$ cat config.mk
export PLATFORM = ihp-sg13g2
export DESIGN_NAME = step_driver_multi
export DESIGN_NICKNAME = d
export VERILOG_FILES = /design/src/rtl/step_pkg.sv /design/src/rtl/step_phase_gen.sv /design/src/rtl/step_driver_multi.sv
export SDC_FILE = /design/constraint.sdc
export NUM_CORES = 1
export LEC_CHECK = 0
export ABC_AREA = 1
export BUFFER_PORTS_ARGS = -buffer_cell sg13g2_buf_1
export CORE_MARGIN = 22
export CORE_UTILIZATION = 64
export CTS_CLUSTER_DIAMETER = 60
export DETAILED_ROUTE_END_ITERATION = 6
export PLACE_DENSITY_LB_ADDON = 0.2
export RECOVER_POWER = 50
export SYNTH_ARGS = -nofsm -noshare
export SYNTH_HDL_FRONTEND = slang
export SYNTH_SLANG_ARGS = --single-unit
$ cat constraint.sdc
create_clock -name clk -period 2.7 [get_ports clk]
set_clock_uncertainty 0.15 [all_clocks]
set_input_delay 0.54 -clock clk [delete_from_list [all_inputs] [get_ports clk]]
set_output_delay 0.54 -clock clk [all_outputs]
set_load 0.01 [all_outputs]
$ cat src/rtl/step_pkg.sv
// Shared definitions for the head stepper drivers: FSM state encoding and
// direction constants.
package step_pkg;

  typedef enum logic [2:0] {
    ST_IDLE   = 3'd0,
    ST_DEB    = 3'd1,
    ST_CHECK  = 3'd2,
    ST_WAIT   = 3'd3,
    ST_STEP   = 3'd4,
    ST_SETTLE = 3'd5
  } step_state_t;

  localparam logic DIR_IN  = 1'b0;  // inward, position increases
  localparam logic DIR_OUT = 1'b1;  // outward, position decreases

endpackage

$ cat src/rtl/step_phase_gen.sv
// Combinational phase-index to coil-pattern map for an N-phase unipolar motor.
// Even indices energise one coil; odd indices energise two adjacent coils.
module step_phase_gen #(
  parameter int unsigned NUM_COILS = 4,
  parameter int unsigned PH_W      = $clog2(2 * NUM_COILS)
) (
  input  logic [PH_W-1:0]      ph,
  output logic [NUM_COILS-1:0] coils
);

  logic [NUM_COILS-1:0] one_hot;
  logic [NUM_COILS-1:0] next_hot;

  always_comb begin
    one_hot  = NUM_COILS'(1) << ph[PH_W-1:1];
    next_hot = {one_hot[NUM_COILS-2:0], one_hot[NUM_COILS-1]};
    coils    = ph[0] ? (one_hot | next_hot) : one_hot;
  end

endmodule

$ cat src/rtl/step_driver_multi.sv
// Floppy head stepper driver: debounced active-low STEP strobe, full/half step,
// position tracking with limit guards, settle interval and one pending step.
module step_driver_multi
  import step_pkg::*;
#(
  parameter int unsigned NUM_COILS     = 4,
  parameter int unsigned DEB_CYCLES    = 500,
  parameter int unsigned CNT_W         = 16,
  parameter int unsigned SETTLE_CYCLES = 2000,
  parameter int unsigned MAX_HALF      = 158,
  parameter int unsigned POS_W         = 8,
  parameter int unsigned IDLE_OFF      = 0
) (
  input  logic                 clk,
  input  logic                 rst,
  input  logic                 step,
  input  logic                 dir,
  input  logic                 en,
  input  logic                 half_mode,
  output logic [NUM_COILS-1:0] coils,
  output logic [POS_W-1:0]     pos,
  output logic                 tr0,
  output logic                 busy,
  output logic                 step_done,
  output logic                 blocked,
  output logic                 overrun
);

  localparam int unsigned NUM_PH = 2 * NUM_COILS;
  localparam int unsigned PH_W   = $clog2(NUM_PH);
  localparam int unsigned PH_W1  = PH_W + 1;
  localparam int unsigned POS_W1 = POS_W + 1;

  logic step_s1, step_r, step_r_d;
  logic dir_s1, dir_r;
  logic step_fall;

  step_state_t      state_q, state_d;
  logic [CNT_W-1:0] cnt_q, cnt_d;
  logic             pending_q, pending_d;
  logic             mode_q, mode_d;
  logic             dir_q, dir_d;
  logic [PH_W-1:0]  ph_q, ph_d;
  logic [POS_W-1:0] pos_q, pos_d;
  logic             done_d, blk_d, ovr_d;

  logic [PH_W-1:0]  delta;
  logic [PH_W:0]    ph_sum;
  logic [PH_W-1:0]  ph_fwd, ph_bwd;
  logic [POS_W:0]   pos_up;
  logic             refuse;
  logic [NUM_COILS-1:0] pattern;

  always_ff @(posedge clk or posedge rst) begin
    if (rst) begin
      step_s1  <= 1'b1;
      step_r   <= 1'b1;
      step_r_d <= 1'b1;
      dir_s1   <= 1'b1;
      dir_r    <= 1'b1;
    end else begin
      step_s1  <= step;
      step_r   <= step_s1;
      step_r_d <= step_r;
      dir_s1   <= dir;
      dir_r    <= dir_s1;
    end
  end

  assign step_fall = step_r_d & ~step_r;

  // A full step from an odd phase moves by one to land on a single-coil phase.
  always_comb begin
    delta  = (mode_q || ph_q[0]) ? PH_W'(1) : PH_W'(2);
    ph_sum = {1'b0, ph_q} + {1'b0, delta};
    ph_fwd = (ph_sum >= PH_W1'(NUM_PH)) ? PH_W'(ph_sum - PH_W1'(NUM_PH)) : PH_W'(ph_sum);
    ph_bwd = (ph_q < delta) ? PH_W'({1'b0, ph_q} + PH_W1'(NUM_PH) - {1'b0, delta})
                            : (ph_q - delta);
    pos_up = {1'b0, pos_q} + POS_W1'(delta);
    refuse = (dir_q == DIR_OUT) ? (pos_q == '0) : (pos_up > POS_W1'(MAX_HALF));
  end

  always_comb begin
    state_d   = state_q;
    cnt_d     = cnt_q;
    pending_d = pending_q;
    mode_d    = mode_q;
    dir_d     = dir_q;
    ph_d      = ph_q;
    pos_d     = pos_q;
    done_d    = 1'b0;
    blk_d     = 1'b0;
    ovr_d     = 1'b0;
    case (state_q)
      ST_IDLE: begin
        if ((en && !step_r) || pending_q) begin
          state_d   = ST_DEB;
          cnt_d     = CNT_W'(DEB_CYCLES - 1);
          mode_d    = half_mode;
          pending_d = 1'b0;
        end
      end
      ST_DEB: begin
        if (!en)              state_d = ST_IDLE;
        else if (cnt_q == '0) state_d = ST_CHECK;
        else                  cnt_d   = cnt_q - 1'b1;
      end
      ST_CHECK: begin
        state_d = step_r ? ST_IDLE : ST_WAIT;
      end
      ST_WAIT: begin
        if (!en) state_d = ST_IDLE;
        else if (step_r) begin
          state_d = ST_STEP;
          dir_d   = dir_r;
        end
      end
      ST_STEP: begin
        if (refuse) begin
          blk_d = 1'b1;
        end else begin
          done_d = 1'b1;
          if (dir_q == DIR_OUT) begin
            ph_d  = ph_bwd;
            pos_d = pos_q - POS_W'(delta);
          end else begin
            ph_d  = ph_fwd;
            pos_d = POS_W'(pos_up);
          end
        end
        cnt_d   = CNT_W'(SETTLE_CYCLES - 1);
        state_d = ST_SETTLE;
      end
      ST_SETTLE: begin
        if (cnt_q == '0) state_d = ST_IDLE;
        else             cnt_d   = cnt_q - 1'b1;
        // Settle always runs to completion; dropping en only discards the queued step.
        if (!en) pending_d = 1'b0;
        else if (step_fall) begin
          if (pending_q) ovr_d     = 1'b1;
          else           pending_d = 1'b1;
        end
      end
      default: begin
        state_d = ST_IDLE;
        cnt_d   = '0;
      end
    endcase
  end

  always_ff @(posedge clk or posedge rst) begin
    if (rst) begin
      state_q   <= ST_IDLE;
      cnt_q     <= '0;
      pending_q <= 1'b0;
      mode_q    <= 1'b0;
      dir_q     <= DIR_IN;
      ph_q      <= '0;
      pos_q     <= '0;
      step_done <= 1'b0;
      blocked   <= 1'b0;
      overrun   <= 1'b0;
    end else begin
      state_q   <= state_d;
      cnt_q     <= cnt_d;
      pending_q <= pending_d;
      mode_q    <= mode_d;
      dir_q     <= dir_d;
      ph_q      <= ph_d;
      pos_q     <= pos_d;
      step_done <= done_d;
      blocked   <= blk_d;
      overrun   <= ovr_d;
    end
  end

  step_phase_gen #(
    .NUM_COILS(NUM_COILS),
    .PH_W     (PH_W)
  ) u_phase (
    .ph   (ph_q),
    .coils(pattern)
  );

  assign coils = ((IDLE_OFF != 0) && !en) ? '0 : pattern;
  assign pos   = pos_q;
  assign tr0   = (pos_q == '0);
  assign busy  = (state_q != ST_IDLE);

endmodule

==> run_results.csv, run 1 <==
group,metric,value,unit
status,status,"finished clean",
floorplanning,tap_cells,0,
sta,setup_slack,0.239,ns
power_and_ir_drop,ir_drop,5.38,mV
global_route,antenna_found_initial,0,
setup_path,worst-r2r-cell-count,12,
floorplanning,initial_core_util,0.678,
setup_path,reg2reg_slack,0.24,ns
setup_path,cp-end-kind,"flop",
setup_path,reg2reg_from,"cnt_q[0]",
sta,tightest_slew,0.409,ns
setup_path,slowest_stage,"nand4_1",
floorplanning,ioPinCount,23,
clock_network,cts_htree_levels,3,
setup_path,path_cells,"nor2_2 > nand4_1 > nor3_2 > nand3_1 > nor3_2 > nand3_1 > nor3_2 > nand3_1 > nand2_2 > buf_1 > nand2_1 > nand2_1",
sta,slew_viol_final,0,
logic_synthesis,synth_commonest_cells,"65 x nand2_1, 44 x inv_1, 41 x dfrbpq_1",
logic_synthesis,synth_top_cell_area_share,0.449,
global_route,grt_max_degree,9,
sta,slew_headroom,0.837,
logic_synthesis,ys_seq_elements,41,
logic_synthesis,synth_area_per_cell,13.7,um^2
floorplanning,rows,21,
logic_synthesis,ys_seq_area_frac,0.449,
sta,drv_fanout,0,
global_route,overflow,0,
clock_network,cts.sink_count,41,
detailed_routing,route.metal4.wl,226,um
clock_network,clockBufferDepth,2,
hold_path,hp-class,"reg -> reg",
global_route,grtUsageTotal,0.0642,
detailed_routing,post_drt_wl_per_cell,19.5,um
detailed_routing,wl,7280,um
clock_network,cts_buffers,9,
sta,hold_ws,0.0464,ns
detailed_routing,drc,0,
logic_synthesis,ys_warn_count,1,
logic_synthesis,synth_cell_types,24,
clock_network,post_cts_resized,0,
run,cap_violations,0,
setup_path,critPathKind,"reg -> reg",
finish,nets,375,
detailed_routing,wl_metal3,3220,um
sta,timing.final.crit_share,0.911,
sta,hold_viol,0,
clock_network,cts_hold_buf,0,
clock_network,cts_root_buffer,"buf_4",
detailed_routing,final_antenna_net_count,0,
hold_path,min_to,"step_r",
logic_synthesis,syn_inst,326,
placement,port_buffers,22,
floorplanning,die_area,16300,um^2
logic_synthesis,synth_flop_cell,"dfrbpq_1",
placement,gp_congestion,0.489,
power_and_ir_drop,power_density,503,nW/um^2
floorplanning,coreArea,6590,um^2
clock_network,clk_pin_slew,0.05,ns
setup_path,cpPeakStageDelay,0.28,ns
placement,pre_cts_slack,0.320,ns
clock_network,postCtsSetupRepairBufs,0,
detailed_routing,num_vias,2153,
logic_synthesis,yosysTopAreaCell,"dfrbpq_1",
global_route,grt_pass1_wl,11900,um
detailed_routing,metal2_length,3840,um
sta,rsz0062_at_grt,"no",
setup_path,worstSetupStartpointType,"flop",
logic_synthesis,netlist_area,4470,um^2
clock_network,worstSkewPairLatency,0.22,ns
sta,finalSetupViolCount,0,
sta,layout_min_cycle_time,2.46,ns
floorplanning,die_w,128,um
setup_path,required,2.65,ns
logic_synthesis,synth.most_common_cell,"nand2_1",
logic_synthesis,yosys-top-cells-area,"dfrbpq_1 45%, nand2_1 11%, nand3_1 8.1%",
floorplanning,die_h,128,um
setup_path,critical_path.max_fanout,8,
detailed_routing,via_per_inst,5.76,
finish,diodes,0,
global_route,first_global_vias,2094,
finish,drive_gt1_frac,0.0936,
detailed_routing,drtIter0Drc,59,
sta,timing.fmax,406,MHz
finish,area_growth,8.28,%
setup_path,cp.arrival,2.41,ns
detailed_routing,first_pass_iters,4,
placement,dp.final_hpwl,5600,um
clock_network,cts_tree,"done",
power_and_ir_drop,leakage,0.131,uW
power_and_ir_drop,power,2440,uW
sta,final.setup.tns,0,ns
hold_path,hold_start,"step_s1",
hold_path,holdPathStages,0,
logic_synthesis,syn_nets,332,
setup_path,rr_endpoint,"cnt_q[8]",
power breakdown:
group | internal [uW] | switching, uW | total (uW)
registers | 1080 | 121 | 1200
clock network | 130 | 138 | 268
logic | 355 | 612 | 967
total | 1570 | 871 | 2440
cells by family after synthesis:
| kind of cell | after synthesis | synth area share |
|---|---|---|
| AOI/OAI and AO/OA | 51 | 0.106 |
| xor gates and xnor gates | 12 | 0.0390 |
| buffers and inverters | 54 | 0.0767 |
| DFF | 41 | 0.449 |
| and+or+nand+nor | 168 | 0.329 |
area by class of cell:
| type | instances | area (um^2) |
|---|---|---|
| fillers | 325 | 1750 |
| multi-input cells | 231 | 2120 |
| flip-flops and latches | 41 | 2010 |
| clock inverters | 7 | 38.1 |
| inverters | 44 | 240 |
| repair buffers | 42 | 305 |
| clock buffers | 9 | 131 |
placed cells by master, fill, tap and decap left out, types with 5 or more instances in the layout:
cell type,n
buf_1,42
o21ai_1,17
xnor2_1,8
dfrbpq_1,41
a21oi_1,28
buf_4,9
a22oi_1,5
nor3_1,7
nand4_1,5
nand3_1,40
inv_1,51
nor2_1,15
nand2_2,21
nand2_1,65
how the worst max path moves through the flow:
stage / cells past startpoint / to / from / slack, ns
2_1_floorplan: 13 / cnt_q[13] / cnt_q[0] / 0.90
3_3_place_gp: 12 / cnt_q[7] / cnt_q[0] / 0.49
3_5_place_dp: 12 / cnt_q[8] / cnt_q[0] / 0.32
4_1_cts: 12 / cnt_q[8] / cnt_q[0] / 0.30
5_1_grt: 12 / cnt_q[8] / cnt_q[0] / 0.03
6_report: 12 / cnt_q[8] / cnt_q[0] / 0.24
metrics by stage:
stage / area [um^2] / utilization / instances
floorplan: 4470 / - / 326
global placement: 4650 / 0.705 / 355
detailed placement: 4650 / 0.705 / 355
CTS: 4820 / 0.731 / 371
global route: 4840 / 0.734 / 374
finish: 4840 / 0.734 / 374
per-layer routing:
metal | vias up | GRT usage | part of all wire
Metal4 | 0 | 0.00118 | 0.031
Metal2 | 924 | 0.165 | 0.53
Metal3 | 41 | 0.0994 | 0.44
Metal1 | 1188 | - | -
Metal5 | - | 0 | 0
flip-flops by register name, summed over array words and instances, names as in the netlist, 3 cells and up:
register and cells:
pos 8, ph_q 3, state_q 3, cnt_q 16
worst max-delay path, delay by kind of cell, from the launching register on:
kind / cells / cell delay [ns]
simple gates: 11 / 1.73
buf+inv: 1 / 0.23
flops: 1 / 0.22
No activity file was read; power rests on OpenSTA's default activity.
==> inputs of run 2 (changes only) <==
--- a/config.mk
+++ b/config.mk
@@ -5,7 +5,6 @@
 export SDC_FILE = /design/constraint.sdc
 export NUM_CORES = 1
 export LEC_CHECK = 0
-export ABC_AREA = 1
 export BUFFER_PORTS_ARGS = -buffer_cell sg13g2_buf_1
 export CORE_MARGIN = 22
 export CORE_UTILIZATION = 64
==> run 2 against run 1 <==
Compared with the run above: clock power up 3%; largest cell class is now registers; critical path depth decreased by 6; highest routed layer unchanged; sequential cell count is the same; core utilization down 1.7 points.
==> run_results.csv, run 2 <==
group,metric,value,unit
logic_synthesis,synth_cell_types,35,
setup_path,required,2.65,ns
clock_network,cts_htree_levels,3,
clock_network,cts_tree,"done",
logic_synthesis,synth_area_per_cell,15.7,um^2
finish,diodes,0,
detailed_routing,post_drt_wl_per_cell,22.4,um
detailed_routing,wl,7070,um
setup_path,slowest_stage,"nor2b_1",
floorplanning,coreArea,6400,um^2
finish,area_growth,8.82,%
logic_synthesis,syn_nets,274,
clock_network,cts_hold_buf,0,
sta,final.setup.tns,0,ns
logic_synthesis,yosys-top-cells-area,"dfrbpq_1 48%, a21oi_1 6.5%, o21ai_1 5.8%",
sta,layout_min_cycle_time,1.68,ns
sta,slew_headroom,0.843,
sta,drv_fanout,0,
clock_network,clockBufferDepth,2,
global_route,grtUsageTotal,0.0662,
detailed_routing,final_antenna_net_count,0,
setup_path,cp.arrival,1.63,ns
hold_path,holdPathStages,0,
floorplanning,die_w,125,um
setup_path,path_depth,6,
detailed_routing,route.metal4.wl,211,um
detailed_routing,metal2_length,3690,um
sta,finalSetupViolCount,0,
global_route,antenna_found_initial,0,
sta,tightest_slew,0.395,ns
global_route,overflow,0,
floorplanning,ioPinCount,23,
finish,fillCellCount,316,
setup_path,critPathMostFrequentCell,"buf_1",
clock_network,cts.sink_count,41,
logic_synthesis,netlist_area,4220,um^2
detailed_routing,num_vias,1996,
sta,rsz0062_at_grt,"no",
detailed_routing,first_pass_iters,4,
global_route,first_global_vias,2015,
logic_synthesis,ys_warn_count,1,
floorplanning,initial_core_util,0.659,
floorplanning,die_area,15700,um^2
floorplanning,die_h,125,um
setup_path,worst-r2r-cell-count,6,
sta,timing.final.crit_share,0.622,
finish,final_common_cell,"dfrbpq_1",
clock_network,cts_buffers,9,
placement,port_buffers,22,
sta,slew_viol_final,0,
global_route,grt_max_degree,9,
global_route,grt_pass1_wl,11700,um
setup_path,cpPeakStageDelay,0.37,ns
detailed_routing,drtIter0Drc,65,
floorplanning,rows,21,
clock_network,post_cts_resized,0,
clock_network,cts_root_buffer,"buf_4",
finish,postLayoutCellArea,4590,um^2
finish,drive_gt1_frac,0.0601,
finish,final_cell_mix,"41 x dfrbpq_1, 40 x buf_1, 30 x a21oi_1, 28 x inv_1, 27 x o21ai_1",
detailed_routing,drc,0,
power_and_ir_drop,leakage,0.133,uW
setup_path,cp_num_buf_inv,2,
placement,postPlaceCellArea,4420,um^2
detailed_routing,wl_metal3,3160,um
finish,largest_reg_flops,16,
logic_synthesis,synth_top_cell_area_share,0.476,
logic_synthesis,synth_commonest_cells,"41 x dfrbpq_1, 30 x a21oi_1, 27 x o21ai_1",
finish,regMostFlops,"cnt_q",
power_and_ir_drop,power_density,237,nW/um^2
finish,nets,317,
clock_network,postCtsSetupRepairBufs,0,
sta,timing.fmax,595,MHz
status,status,"finished clean",
clock_network,worstSkewPairLatency,0.23,ns
hold_path,hp-class,"reg -> reg",
placement,gp_congestion,0.492,
setup_path,critPathKind,"reg -> reg",
sta,hold_viol,0,
logic_synthesis,synth_flop_cell,"dfrbpq_1",
placement,dp.final_hpwl,5390,um
power_and_ir_drop,ir_drop,1.97,mV
setup_path,worstSetupStartpointType,"flop",
setup_path,path_delay_family,"simple AND/OR/NAND/NOR gates",
setup_path,cp-end-kind,"flop",
logic_synthesis,ys_seq_area_frac,0.476,
detailed_routing,via_per_inst,6.32,
setup_path,critical_path.max_fanout,8,
setup_path,path_cells,"buf_1 > buf_1 > nor2b_1 > nand3_1 > nand2_1 > a22oi_1",
logic_synthesis,yosysTopAreaCell,"dfrbpq_1",
clock_network,clk_pin_slew,0.05,ns
logic_synthesis,ys_seq_elements,41,
logic_synthesis,syn_inst,268,
floorplanning,tap_cells,0,
run,cap_violations,0,
logic_synthesis,synth.most_common_cell,"dfrbpq_1",
-- run 2: cell count changes in the layout (fill, tap and decap cells not counted), sizes merged, moves of 5 or more --
cell / delta
a221oi: +5
and2: +5
inv: -23
mux2: +6
nand2: -71
nand2b: +5
nand3: -30
nor2: +7
o21ai: +10
or2: +7
or3: +5
-- run 2: where the power goes --
part	total [uW]	switching (uW)	internal, uW
Clock	275	144	130
Sequential	796	2.04	794
Combinational	16.6	12.3	4.24
Total	1090	159	928
-- run 2: final cells by class --
type | count | area, um^2 | share of cell area
Sequential cell | 41 | 2010 | 0.438
Multi-Input combinational cell | 198 | 2010 | 0.438
Timing Repair Buffer | 40 | 290 | 0.0632
Clock buffer | 9 | 131 | 0.0285
Inverter | 21 | 114 | 0.0249
Clock inverter | 7 | 38.1 | 0.00830
-- run 2: logic make-up after synthesis --
group / count (synthesis) / share of synthesized area
xor gates and xnor gates: 11 / 0.0379
AOI/OAI and AO/OA: 71 / 0.164
and+or+nand+nor: 110 / 0.248
DFF: 41 / 0.476
buffers and inverters: 29 / 0.0477
muxes: 6 / 0.0258
-- run 2: metal layers --
layer / part of all wire / track usage / up-vias
Metal1: - / - / 1066
Metal2: 0.52 / 0.166 / 888
Metal3: 0.45 / 0.106 / 42
Metal4: 0.030 / 0.000303 / 0
Metal5: 0 / 0 / -
-- run 2: path summary, 6_finish.rpt --
path,from,endpoint,slack (ns)
worst max-delay path,state_q[0],cnt_q[3],1.02
worst min-delay path,dir_s1,dir_r,0.04
worst max register to register,state_q[0],cnt_q[3],1.02
worst min register to register,dir_s1,dir_r,0.04
max in group asynchronous,rst,cnt_q[4],1.46
min in group asynchronous,rst,pos[3],0.45
-- run 2: stage by stage --
step                utilization  std cells  total power, uW  hold WS (ns)  worst slack [ns]
finish                    0.717        316             1090        0.0432              1.02
global route              0.717        316             1120        0.0555             0.920
CTS                       0.717        316             1090        0.0463              1.03
detailed placement        0.691        300              822        0.0388             0.963
global placement          0.691        300              822        0.0353              1.03
floorplan                     -        268              814        0.0336              1.09
==> inputs of run 3 (changes only) <==
--- a/config.mk
+++ b/config.mk
@@ -7,7 +7,7 @@
 export LEC_CHECK = 0
 export BUFFER_PORTS_ARGS = -buffer_cell sg13g2_buf_1
 export CORE_MARGIN = 22
-export CORE_UTILIZATION = 64
+export CORE_UTILIZATION = 53
 export CTS_CLUSTER_DIAMETER = 60
 export DETAILED_ROUTE_END_ITERATION = 6
 export PLACE_DENSITY_LB_ADDON = 0.2
==> constraint.sdc (replaced) <==
create_clock -name clk -period 1.5 [get_ports clk]
set_clock_uncertainty 0.15 [all_clocks]
set_input_delay 0.3 -clock clk [delete_from_list [all_inputs] [get_ports clk]]
set_output_delay 0.3 -clock clk [all_outputs]
set_load 0.01 [all_outputs]
==> run 3 against run 2 <==
Compared with the run above: clock-buffer cell count unchanged; wire length rose by 3.4%; via count increased by 4.2%; clock power is 80% higher; core utilization shrank 11 points; total power is 80% higher; sequential cell count unchanged.
==> run_results.csv, run 3 (synthesis results as in run 2) <==
group,metric,value,unit
floorplanning,die_h,133,um
finish,final_cells,329,
setup_path,worstSetupStartpointType,"flop",
sta,final.setup.tns,0,ns
placement,gp_congestion,0.483,
sta,hold_viol,0,
global_route,grtUsageTotal,0.0593,
sta,drv_fanout,0,
clock_network,worstSkewPairLatency,0.23,ns
floorplanning,die_w,133,um
detailed_routing,metal2_length,3830,um
floorplanning,coreArea,7720,um^2
global_route,first_global_vias,2077,
sta,setup_slack,0.0882,ns
clock_network,postCtsSetupRepairBufs,0,
setup_path,worst-r2r-cell-count,5,
clock_network,clk_pin_slew,0.05,ns
sta,finalSetupViolCount,0,
finish,final_cell_mix,"51 x buf_1, 41 x dfrbpq_1, 30 x a21oi_1, 28 x inv_1, 27 x o21ai_1",
setup_path,slowest_stage,"dfrbpq_1",
sta,timing.fmax,708,MHz
detailed_routing,drtIter0Drc,90,
clock_network,cts_buffers,9,
setup_path,required,1.05,ns
setup_path,cp.arrival,0.96,ns
hold_path,hp-class,"in -> reg",
setup_path,critical_path.max_fanout,7,
detailed_routing,first_pass_iters,4,
detailed_routing,num_vias,2080,
run,cap_violations,0,
floorplanning,ioPinCount,23,
placement,dp_cells,313,
placement,port_buffers,22,
sta,rsz0062_at_grt,"no",
detailed_routing,post_drt_wl_per_cell,22.2,um
sta,hold_ws,0.0277,ns
finish,nets,330,
detailed_routing,via_per_inst,6.32,
placement,dp.final_hpwl,5560,um
clock_network,cts.sink_count,41,
setup_path,path_cells,"nor2_1 > nand2_1 > buf_1",
global_route,overflow,0,
finish,largest_reg_flops,16,
finish,diodes,0,
sta,layout_min_cycle_time,1.41,ns
clock_network,cts_tree,"done",
global_route,grt_max_degree,9,
detailed_routing,wl_metal3,3280,um
floorplanning,tap_cells,0,
finish,drive_gt1_frac,0.0669,
detailed_routing,drc,0,
power_and_ir_drop,leakage,0.208,uW
finish,regMostFlops,"cnt_q",
sta,slew_headroom,0.902,
setup_path,reg2reg_slack,0.10,ns
sta,slew_viol_final,0,
detailed_routing,final_antenna_net_count,0,
finish,utilization,0.611,
hold_path,holdPathStages,2,
sta,tightest_slew,0.246,ns
clock_network,clockBufferDepth,2,
finish,area_growth,11.7,%
clock_network,cts_htree_levels,3,
global_route,grt_pass1_wl,12200,um
placement,pre_cts_slack,0.121,ns
floorplanning,rows,23,
sta,timing.final.crit_share,0.941,
setup_path,cpPeakStageDelay,0.23,ns
status,status,"finished clean",
power_and_ir_drop,ir_drop,3.54,mV
detailed_routing,route.metal4.wl,191,um
global_route,antenna_found_initial,0,
floorplanning,die_area,17700,um^2
power_and_ir_drop,power_density,415,nW/um^2
setup_path,critPathKind,"reg -> out",
floorplanning,initial_core_util,0.546,
detailed_routing,wl,7310,um
finish,final_common_cell,"buf_1",
setup_path,cp-end-kind,"primary output",
clock_network,cts_root_buffer,"buf_4",
run 3: cell types whose count changed in the layout (fill, tap and decap cells not counted), sizes merged:
cell,before,now
buf,49,62
run 3: worst max-delay path: cells and delay by family (launching register included):
kind          cells  cell delay, ns
simple gates      2            0.37
flops             1            0.23
buf+inv           1            0.13
run 3: final timing paths:
path / from / endpoint
min in group asynchronous: rst / step_r_d
min reg2reg: step_s1 / step_r
max in group asynchronous: rst / cnt_q[12]
max reg2reg: cnt_q[1] / cnt_q[14]
min: step / step_s1
max: state_q[0] / busy
run 3: area by class of cell:
type,instances,area (um^2)
clock buffer,9,131
clock inverter,7,38.1
fill,420,3010
inverter,21,114
multi-input combinational,198,2020
sequential,41,2010
timing repair buffer,53,403
run 3: timing repair:
action / in CTS / in global routing
hold buffers: 0 / 0
resized for setup: 0 / 1
setup endpoints to repair: 0 / 3
run 3: through the flow:
stage	cell area [um^2]	power, uW
final	4710	1960
after global routing	4710	2010
after CTS	4710	1970
after detailed placement	4540	1480
after global placement	4540	1480
after floorplan	4220	1470
run 3: routing by layer:
layer | global-route usage | up-vias | share of wire
Metal3 | 0.0918 | 40 | 0.45
Metal1 | - | 1095 | -
Metal2 | 0.153 | 945 | 0.52
Metal5 | 0 | - | 0
Metal4 | 0 | 0 | 0.026
run 3: power by group:
| group | total, uW | internal, uW | switching [uW] |
|---|---|---|---|
| clock | 495 | 234 | 260 |
| combinational | 31.2 | 8.39 | 22.8 |
| sequential | 1430 | 1430 | 3.62 |
| total | 1960 | 1670 | 287 |
